## config.mk

```make
export PLATFORM = asap7
export DESIGN_NAME = pattern_pwm
export DESIGN_NICKNAME = d
export VERILOG_FILES = /design/src/rtl/pattern_pwm.sv
export SDC_FILE = /design/constraint.sdc
export NUM_CORES = 1
export LEC_CHECK = 0
export BUFFER_PORTS_ARGS = -buffer_cell BUFx2_ASAP7_75t_R
export CORE_MARGIN = 1.2
export CORE_UTILIZATION = 37
export CORNER = WC
export CTS_BUF_LIST = BUFx2_ASAP7_75t_R
export CTS_CLUSTER_DIAMETER = 5
export DETAILED_ROUTE_END_ITERATION = 10
export GPL_TIMING_DRIVEN = 0
export PLACE_DENSITY = 0.71
export RECOVER_POWER = 25
export SKIP_LAST_GASP = 1
export SLEW_MARGIN = 20
export SYNTH_ARGS = -nofsm -noshare
export SYNTH_HDL_FRONTEND = slang
export SYNTH_SLANG_ARGS = --single-unit
```

## constraint.sdc

```tcl
# times in ps, capacitances in fF
create_clock -name clk -period 420 [get_ports clk]
set_clock_uncertainty 15 [all_clocks]
set_input_delay 84 -clock clk [delete_from_list [all_inputs] [get_ports clk]]
set_output_delay 84 -clock clk [all_outputs]
set_load 1 [all_outputs]
```

## src/rtl/pattern_pwm.sv

```systemverilog
// ---------------------------------------------------------------------------
// pattern_pwm
//   Serial pattern generator for the DDS sample datapath. A start request
//   latches an 8-bit pattern and a repeat count. The pattern is then shifted
//   out MSB-first on pwm_out and replayed (duty_num+1) times. Each bit is
//   held for BIT_CYCLES clocks.
//
// Ports
//   clk       in   system clock, rising edge
//   rst       in   synchronous active-high reset
//   pwm_en    in   start request, sampled only while idle
//   duty_num  in   extra pattern repetitions (passes = duty_num+1)
//   PAT       in   pattern to emit, MSB first
//   pwm_out   out  serial pattern bit (registered)
//   busy      out  high while a sequence is being emitted (registered)
//   valid     out  one-cycle completion strobe (registered)
// ---------------------------------------------------------------------------
module pattern_pwm #(
    parameter int PAT_W      = 8,
    parameter int CNT_W      = 8,
    parameter int BIT_CYCLES = 1
) (
    input  logic             clk,
    input  logic             rst,
    input  logic             pwm_en,
    input  logic [CNT_W-1:0] duty_num,
    input  logic [PAT_W-1:0] PAT,
    output logic             pwm_out,
    output logic             busy,
    output logic             valid
);

    // Counter widths are kept at least one bit wide so BIT_CYCLES=1 is legal.
    localparam int IDX_W  = (PAT_W > 1) ? $clog2(PAT_W) : 1;
    localparam int HOLD_W = (BIT_CYCLES > 1) ? $clog2(BIT_CYCLES) : 1;

    localparam logic [IDX_W-1:0]  IDX_MAX  = IDX_W'(PAT_W - 1);
    localparam logic [HOLD_W-1:0] HOLD_MAX = HOLD_W'(BIT_CYCLES - 1);

    typedef enum logic {
        IDLE = 1'b0,
        RUN  = 1'b1
    } state_t;

    state_t             state_q;
    logic [PAT_W-1:0]   pat_q;
    logic [CNT_W-1:0]   rep_q;
    logic [CNT_W-1:0]   pass_q;
    logic [IDX_W-1:0]   bit_idx_q;
    logic [IDX_W-1:0]   bit_idx_d;
    logic [HOLD_W-1:0]  hold_q;
    logic               pwm_q;
    logic               busy_q;
    logic               valid_q;

    // Index of the next bit to present once the current one has been held.
    always_comb begin
        bit_idx_d = bit_idx_q - IDX_W'(1);
    end

    always_ff @(posedge clk) begin
        if (rst) begin
            state_q   <= IDLE;
            pat_q     <= '0;
            rep_q     <= '0;
            pass_q    <= '0;
            bit_idx_q <= '0;
            hold_q    <= '0;
            pwm_q     <= 1'b0;
            busy_q    <= 1'b0;
            valid_q   <= 1'b0;
        end else begin
            // The completion strobe lives for a single cycle.
            valid_q <= 1'b0;
            case (state_q)
                IDLE: begin
                    pwm_q  <= 1'b0;
                    busy_q <= 1'b0;
                    if (pwm_en) begin
                        pat_q     <= PAT;
                        rep_q     <= duty_num;
                        pass_q    <= '0;
                        bit_idx_q <= IDX_MAX;
                        hold_q    <= '0;
                        // First bit appears on the accepting edge itself.
                        pwm_q     <= PAT[PAT_W-1];
                        busy_q    <= 1'b1;
                        state_q   <= RUN;
                    end
                end
                RUN: begin
                    if (hold_q != HOLD_MAX) begin
                        hold_q <= hold_q + HOLD_W'(1);
                    end else begin
                        hold_q <= '0;
                        if (bit_idx_q != '0) begin
                            bit_idx_q <= bit_idx_d;
                            pwm_q     <= pat_q[bit_idx_d];
                        end else if (pass_q == rep_q) begin
                            // Compare before incrementing so rep_q at its
                            // maximum never needs a wider pass counter.
                            state_q <= IDLE;
                            pwm_q   <= 1'b0;
                            busy_q  <= 1'b0;
                            valid_q <= 1'b1;
                        end else begin
                            pass_q    <= pass_q + CNT_W'(1);
                            bit_idx_q <= IDX_MAX;
                            pwm_q     <= pat_q[PAT_W-1];
                        end
                    end
                end
                default: begin
                    state_q <= IDLE;
                    pwm_q   <= 1'b0;
                    busy_q  <= 1'b0;
                end
            endcase
        end
    end

    assign pwm_out = pwm_q;
    assign busy    = busy_q;
    assign valid   = valid_q;

endmodule

```

-- Yosys cells after proc, flatten, opt, wreduce, memory -nomap -nowiden
Index checks and enable logic that the tools add are counted.
- register bits after elaboration: 32
- bits of input ports: 19
- add/sub/neg operators: 3
- magnitude comparators: 1
- eq/ne operators: 7
- multiplexer cells: 30
- bitwise gates (word level): 1
- reductions and logical operators: 6
- operators with widths (cell ; count):
    8-bit two-way mux ; 4
    8-bit case mux with 2 select lines ; 1
    1-bit two-way mux ; 15
    3-bit two-way mux ; 4
    8-bit by 1-bit adder with 8-bit output (second input constant) ; 1
    8-bit equality test ; 1
    2-bit != test (second input constant) ; 4
    1-bit case mux with 2 select lines ; 4
    3-bit case mux with 2 select lines ; 1
    3-bit AND reduction ; 2
    3-bit by 4-bit less-than comparator with 1-bit output (second input constant) ; 1
    4-bit AND reduction ; 1
    4-bit OR reduction ; 1
    1-bit binary-select mux with 3-bit select ; 1
    3-bit != test (second input constant) ; 1
    3-bit nonzero test ; 1
    3-bit by 1-bit subtractor with 3-bit output (second input constant) ; 1
    2-bit by 1-bit != test with 1-bit output (second input constant) ; 1
    2-bit AND reduction ; 1
    1-bit adder (second input constant) ; 1
    1-bit inverter ; 1

-- Logic depth before layout (Yosys ltp)
Gate-level depths: netlist (run 1).
- depth in word-level cells: 6
- depth in mapped cells: 7
- depth with buffers taken out: 5

-- Worst setup path before layout (run 1)
Ideal clock, no wire load.
- kind: register to register
- start: reg pass_q[1]
- end: reg pass_q[6]
- library setup time: 28.8 ps
- data arrival time: 367.6 ps
- required time: 376.2 ps
- slack: 8.6 ps
- cell stages (with the launch flop): 6
- buffers on the path: 0
- period minus slack after synthesis: 411.4 ps
- cells stage by stage: DFFHQNx1 > OR4x2 > OR3x1 > OR4x1 > NOR2x1 > OA31x2
- cells in the longest elaborated chain, start to end: 5
- elaborated cells on any way between the ends: 8
- ends and longest elaborated chain (element ; line ; source):
    start, declared ; 48 ; logic [CNT_W-1:0] pass_q;
    start signal, assigned ; 107 ; pass_q <= pass_q + CNT_W'(1);
    8-bit by 1-bit adder with 8-bit output ; 107 ;
    8-bit two-way mux ; 99 ; end else if (pass_q == rep_q) begin
    8-bit two-way mux ; 96 ; if (bit_idx_q != '0) begin
    8-bit two-way mux ; 92 ; if (hold_q != HOLD_MAX) begin
    8-bit case mux with 2 select lines ; 75 ; case (state_q)
Parallel ways exist; a longest one is shown, timed or not. The select of a mux whose other input is x is not followed.
A chain may end at the register's enable or synchronous reset.

-- Final worst setup path (run 1)
- start: reg pass_q[0]
- end: reg pass_q[6]
Same word-level chain as after synthesis.

==> metrics.txt, run 1 <==
status finished, final reports clean; CTS Buffer Depth 2; M3 routed WL between 150 and 200 µm; synth unique cells 29; vias in the first global route about 1500; MaxCap Viol Count 0; Fin Hold WS 25.8 ps; Reg clk slew, reported paths 42 ps; post-synthesis area per instance between 0.1 and 0.15 µm²; asr flop ratio synth 0; I/O pin count 22; HPWL after DPL roughly 300 µm; slowest CP cell DFFHQNx1; grt ovf 0; DIE WIDTH 10.5 µm; worst setup path startpoint pass_q[0]; M4 wire length 30 µm; PD cells between 5000 and 6000 nW/µm²; antenna cell count 0; Final period util 0.977; Worst Path Class, Setup reg -> reg; R2R Setup Slk 10 ps; routed length on M2 175 µm; Nets 242; Vias/cell 5.86; Fin. Hold Viols 0; Syn. warnings 1; CTS tree done; Total Die Area ~110 µm²; Core Rows 29; final wirelength around 400 µm; Slowest Stage Delay on Critical Path 87 ps; RR Endpoint pass_q[6]; CTS HTree Levels 2; Worst Path Buf+Inv 1; Via Count 1641; Req. time, crit path 459 ps; sequential area share after synthesis 0.374; Pre-antenna DRT Iters 2; Port Buffers 20; Cells after Synth 189; Least-Margin Pin Slew 81.4 ps; RR Startpoint pass_q[0]; CORE AREA 62.6 µm²; worst hold path type in -> reg; clock sink total 31; Die Y 10.5 µm; CP Depth 6; Setup WS pre-CTS -13.2 ps; IR drop worst, VDD 0.00126 V; root buffer cell BUFx2; first-pass GRT wire length 665 µm; minimum clock period 410 ps; GRT Overall Usage 0.0468; CP delay by family, top simple AND/OR/NAND/NOR gates; Slew Viols, Final 0; Routed wire per std cell 1.43 µm; Post-Syn Area 24.2 µm²; RSZ-0062 raised after global routing yes; CP Capture Type flop; CP startpoint kind flop; Syn Nets approximately 210; DRT iter0 DRCs 42; CTS buffer count 5; Residual DRC 0; Final Setup Violations 0; Initial Utilization 0.386; final worst slack between 9 and 10 ps; reg2reg path depth 6; largest net degree at the start of global routing 11; share of cells above drive strength 1 0.500; Worst setup endpoint pass_q[6]; antenna viol nets, final 0; Area growth syn-to-layout 17.6%; most used flip-flop cell after synthesis DFFHQNx1; Skew-Pair Late Insertion Delay 74 ps; FF+latch count, synth 31; critical path arrival 450 ps; leakage 331 nW; worst-path cell chain BUFx6f, OR4x2, OR3x1, OR4x1, NOR2x1, OA31x2; Rel. slew slack 0.746; Fmax ~2400 MHz; RePlAce Congestion 0.472; CP Max Fanout 5
## cell families (layout without fill, tap and decap cells)
kind of cell / count (synthesis) / count (layout) / synth area share
and+or+nand+nor: 65 / 65 / 0.249
DFF: 31 / 31 / 0.374
xor gates and xnor gates: 10 / 10 / 0.0664
AOI/OAI and AO/OA: 41 / 41 / 0.193
buffers and inverters: 42 / 75 / 0.117
## area by class of cell
| class | count | area, µm² |
|---|---|---|
| timing repair buffer | 27 | 1.97 |
| multi-input combinational | 116 | 12.3 |
| inverter | 13 | 0.569 |
| tap | 58 | 1.69 |
| clock buffer | 6 | 0.437 |
| sequential | 31 | 9.04 |
| buffer | 29 | 2.41 |
| fill | 329 | 34.2 |
## worst min path at each step
stage / start / to / slack [ps] / depth (start not counted)
3_5_place_dp: pat_q[7] / pwm_out / 92 / 2
4_1_cts: rst / pass_q[0] / 25 / 2
5_1_grt: rst / pwm_out / 25 / 2
6_report: rst / pass_q[0] / 26 / 2
3_3_place_gp: pat_q[7] / pwm_out / 92 / 2
2_1_floorplan: pat_q[7] / pwm_out / 89 / 2
## Yosys cell counts (3+ instances only)
library cell	count	share of area
OA21x2	8	0.034
NOR2x1	4	0.014
NAND2x1	23	0.083
AND3x1	10	0.036
INVx1	13	0.024
OA211x2	17	0.082
DFFHQNx1	31	0.37
AO21x1	4	0.014
OAI21x1	5	0.024
AND4x1	3	0.013
XNOR2x2	10	0.066
BUFx2	25	0.075
AND2x2	6	0.022
OR3x1	10	0.036
## through the flow
step	util	setup TNS, ps	power [mW]	cell area (µm²)	cells
2_1_floorplan	-	0	0.115	24.2	189
3_3_place_gp	0.436	-9.46	0.120	27.3	267
3_5_place_dp	0.436	-13.9	0.121	27.3	267
4_1_cts	0.448	0	0.151	28.0	277
5_1_grt	0.454	-1.69	0.156	28.4	280
6_report	0.454	0	0.151	28.4	280
## report_power, final
part	internal, mW	switching [mW]	leakage, nW
logic	0.0234	0.0172	240
registers	0.0747	0.00336	84.9
clock network	0.0113	0.0211	5.66
## layer usage
| layer | GRT usage | part of all wire | up-vias |
|---|---|---|---|
| M1 | - | - | 691 |
| M2 | 0.105 | 0.44 | 869 |
| M3 | 0.0855 | 0.44 | 66 |
| M4 | 0.0179 | 0.075 | 15 |
| M5 | 0.0208 | 0.043 | 0 |
| M6 | 0 | 0 | 0 |
| M7 | 0 | 0 | - |
## registers in the layout (all words and copies together), names as in the netlist
signal,flops
valid,1
bit_idx_q,3
rep_q,8
pass_q,8
busy,1
pwm_out,1
state_q,1
pat_q,8
## cell usage in the layout (no fill, tap or decap)
master,n
AND2x2,6
AND3x1,10
AND4x1,3
AO21x1,4
AO21x2,1
AO32x1,2
AOI21x1,2
BUFx2,58
BUFx6f,4
DFFHQNx1,31
INVx1,13
NAND2x1,23
NAND3x1,1
NOR2x1,4
NOR3x1,1
OA211x2,17
OA21x2,8
OA31x2,1
OAI21x1,5
OAI22x1,1
OR2x2,2
OR2x4,1
OR3x1,10
OR4x1,1
OR4x2,2
OR5x2,1
XNOR2x2,10
## worst register-to-register path: stages (launching register included)
cell and delay (ps):
DFFHQNx1 87, BUFx6f 35, OR4x2 72, OR3x1 58, OR4x1 64, NOR2x1 21, OA31x2 39
## what timing repair did
action                     in CTS  in global routing
pin swaps                       1                  3
setup endpoints to repair       3                  7
hold buffers                    0                  0
gates resized for setup         0                  3
setup buffers                   4                  3
Power figures use the tool's default switching activity.
==> run 2: changes to the inputs <==
Settings changed: ABC_AREA set to 1, CTS_CLUSTER_DIAMETER 5 to unset, PLACE_DENSITY 0.71 to 0.7.
==> metrics.txt, run 2 <==
Port Buffers 21; top cell type's share of synthesized area 0.324; TNS Setup 0 ps; CP startpoint kind flop; DRT iter0 DRCs 22; routing usage on M4 0.0170; Nets 263; Cells after Synth roughly 210; post-CTS setup repair buffer count 0; Pwr Total 0.161 mW; Rel. slew slack 0.545; post-synth top area cell DFFHQNx1; HPWL after DPL around 350 µm; M3 GRT Util 0.0913; CP Capture Type flop; CTS HTree Levels 2; MaxCap Viol Count 0; root buffer cell BUFx2; Residual DRC 0; RR Startpoint pass_q[1]; synth unique cells 28; Die Y ~11 µm; Final period util 0.955; RR Endpoint pass_q[7]; post-synthesis area per instance 0.130 µm²; worst setup path startpoint pass_q[1]; Area growth syn-to-layout 14.5%; final worst slack 18.8 ps; GRT busiest layer M2; Slew Viols, Final 0; Fin Hold WS 17.7 ps; status finished, final reports clean; Layout Cells excl Fill just over 300; antenna viol nets, final 0; Core Rows 31; Least-Margin Pin Slew 146 ps; CP Max Fanout 7; critical path arrival 443 ps; Syn. warnings 1; vias in the first global route 1718; CTS resizes 0; Worst Path Class, Setup reg -> reg; Req. time, crit path 461 ps; Initial Utilization 0.388; Flop pwr share 0.486; Routed wire per std cell 1.50 µm; most common cell in the synthesized netlist DFFHQNx1; Post-synth top cells 31 x DFFHQNx1, 22 x NAND2x1, 20 x AOI21x1, 20 x INVx1, 18 x NOR2x1; Setup WS pre-CTS about 19 ps; clock sink total 31; CTS Buffer Depth 2; final wirelength between 400 and 500 µm; Net Sw Power between 0.05 and 0.06 mW; Fmax 2490 MHz; GRT Overall Usage 0.0497; Pre-antenna DRT Iters 2; sequential area share after synthesis 0.324; Skew-Pair Late Insertion Delay 78 ps; CORE AREA about 70 µm²; minimum clock period 401 ps; CTS tree done; most frequent cells in the layout 41 x BUFx2, 31 x DFFHQNx1, 22 x NAND2x1; commonest non-fill, non-tap cell in the layout BUFx2; Final Setup Violations 0; asr flop ratio synth 0; Sw Share 0.327; worst hold path type in -> reg; RePlAce Congestion 0.520; Post-Syn Area 27.9 µm²; Via Count about 1800; reg2reg path depth 6; clock power share 0.222; DP Cell Count about 300; Total Die Area 123 µm²; Fin. Hold Viols 0; Internal 0.108 mW; post-route cell area around 32 µm²; Syn Nets about 230; biggest regs pass_q x8, pat_q x8, rep_q x8; power share of the combinational group 0.293; FF+latch count, synth 31; PD cells between 5000 and 6000 nW/µm²; end-of-flow core utilization 0.444; M2 GRT Util 0.113; Worst setup endpoint pass_q[7]; grt ovf 0; Reg clk slew, reported paths approximately 50 ps; leakage 366 nW; first-pass GRT wire length 769 µm; RSZ-0062 raised after global routing no; R2R Setup Slk 19 ps; I/O pin count 22; Vias/cell between 5 and 6; IR drop worst, VDD ~0.00099 V; largest net degree at the start of global routing 11; synth top area cells DFFHQNx1 32%, AOI21x1 8.4%, NAND2x1 6.9%; antenna cell count 0; Area after DPL 31.2 µm²; hold buffers post-CTS 0; DIE WIDTH 11.1 µm; most used flip-flop cell after synthesis DFFHQNx1; CTS buffer count 5; share of cells above drive strength 1 0.396
run 2: changes by cell type in the layout (fill, tap and decap cells not counted), sizes merged, moves of 5 or more:
cell	previous run	this run
NOR2	4	22
INV	13	26
OA211	17	11
OR3	10	1
XNOR2	10	5
AOI21	2	20
NAND3	1	7
BUF	62	48
XOR2	0	10
OAI21	5	13
run 2: worst min-delay path by stage:
stage          slack, ps  depth (start not counted)  endpoint  startpoint
2_1_floorplan         59                          1  pat_q[1]    pat_q[1]
3_3_place_gp          62                          1  pat_q[0]    pat_q[0]
3_5_place_dp          63                          1  pat_q[0]    pat_q[0]
4_1_cts               15                          3  pat_q[2]      PAT[2]
5_1_grt               11                          3  pat_q[0]      PAT[0]
6_report              18                          3  pat_q[0]      PAT[0]
run 2: kinds of logic (layout without fill, tap and decap cells):
group	Yosys count	in the layout	share of synthesized area
buf+inv	43	74	0.106
simple gates	67	67	0.247
flops	31	31	0.324
compound gates	58	58	0.234
xor+xnor	15	15	0.0879
run 2: area by class of cell:
class                   instances  area (µm²)
clock inverters                 3       0.190
inverters                      23        1.08
flip-flops and latches         31        9.04
fillers                       369        39.9
plain buffers                  20        1.88
multi-input cells             140        15.9
well taps                      62        1.81
clock buffers                   5       0.365
repair buffers                 23        1.68
run 2: power by group through the flow:
stage,clock (mW),combinational (mW),sequential [mW]
final,0.0358,0.0472,0.0783
after global routing,0.0390,0.0499,0.0786
after CTS,0.0370,0.0474,0.0784
after detailed placement,0,0.0473,0.0812
after global placement,0,0.0469,0.0812
after floorplan,0,0.0405,0.0808
run 2: critical path, cell delays in order (launching register included):
cell	delay (ps)
DFFHQNx1	119
XNOR2x2	71
NAND2x1	22
NOR2x1	27
AOI21x1	65
AOI22x1	41
NOR2x2	18
run 2: per-layer routing:
metal,part of all wire,wire (µm)
M7,0,0
M6,0,0
M5,0.050,23
M4,0.061,28
M3,0.47,215
M2,0.42,194
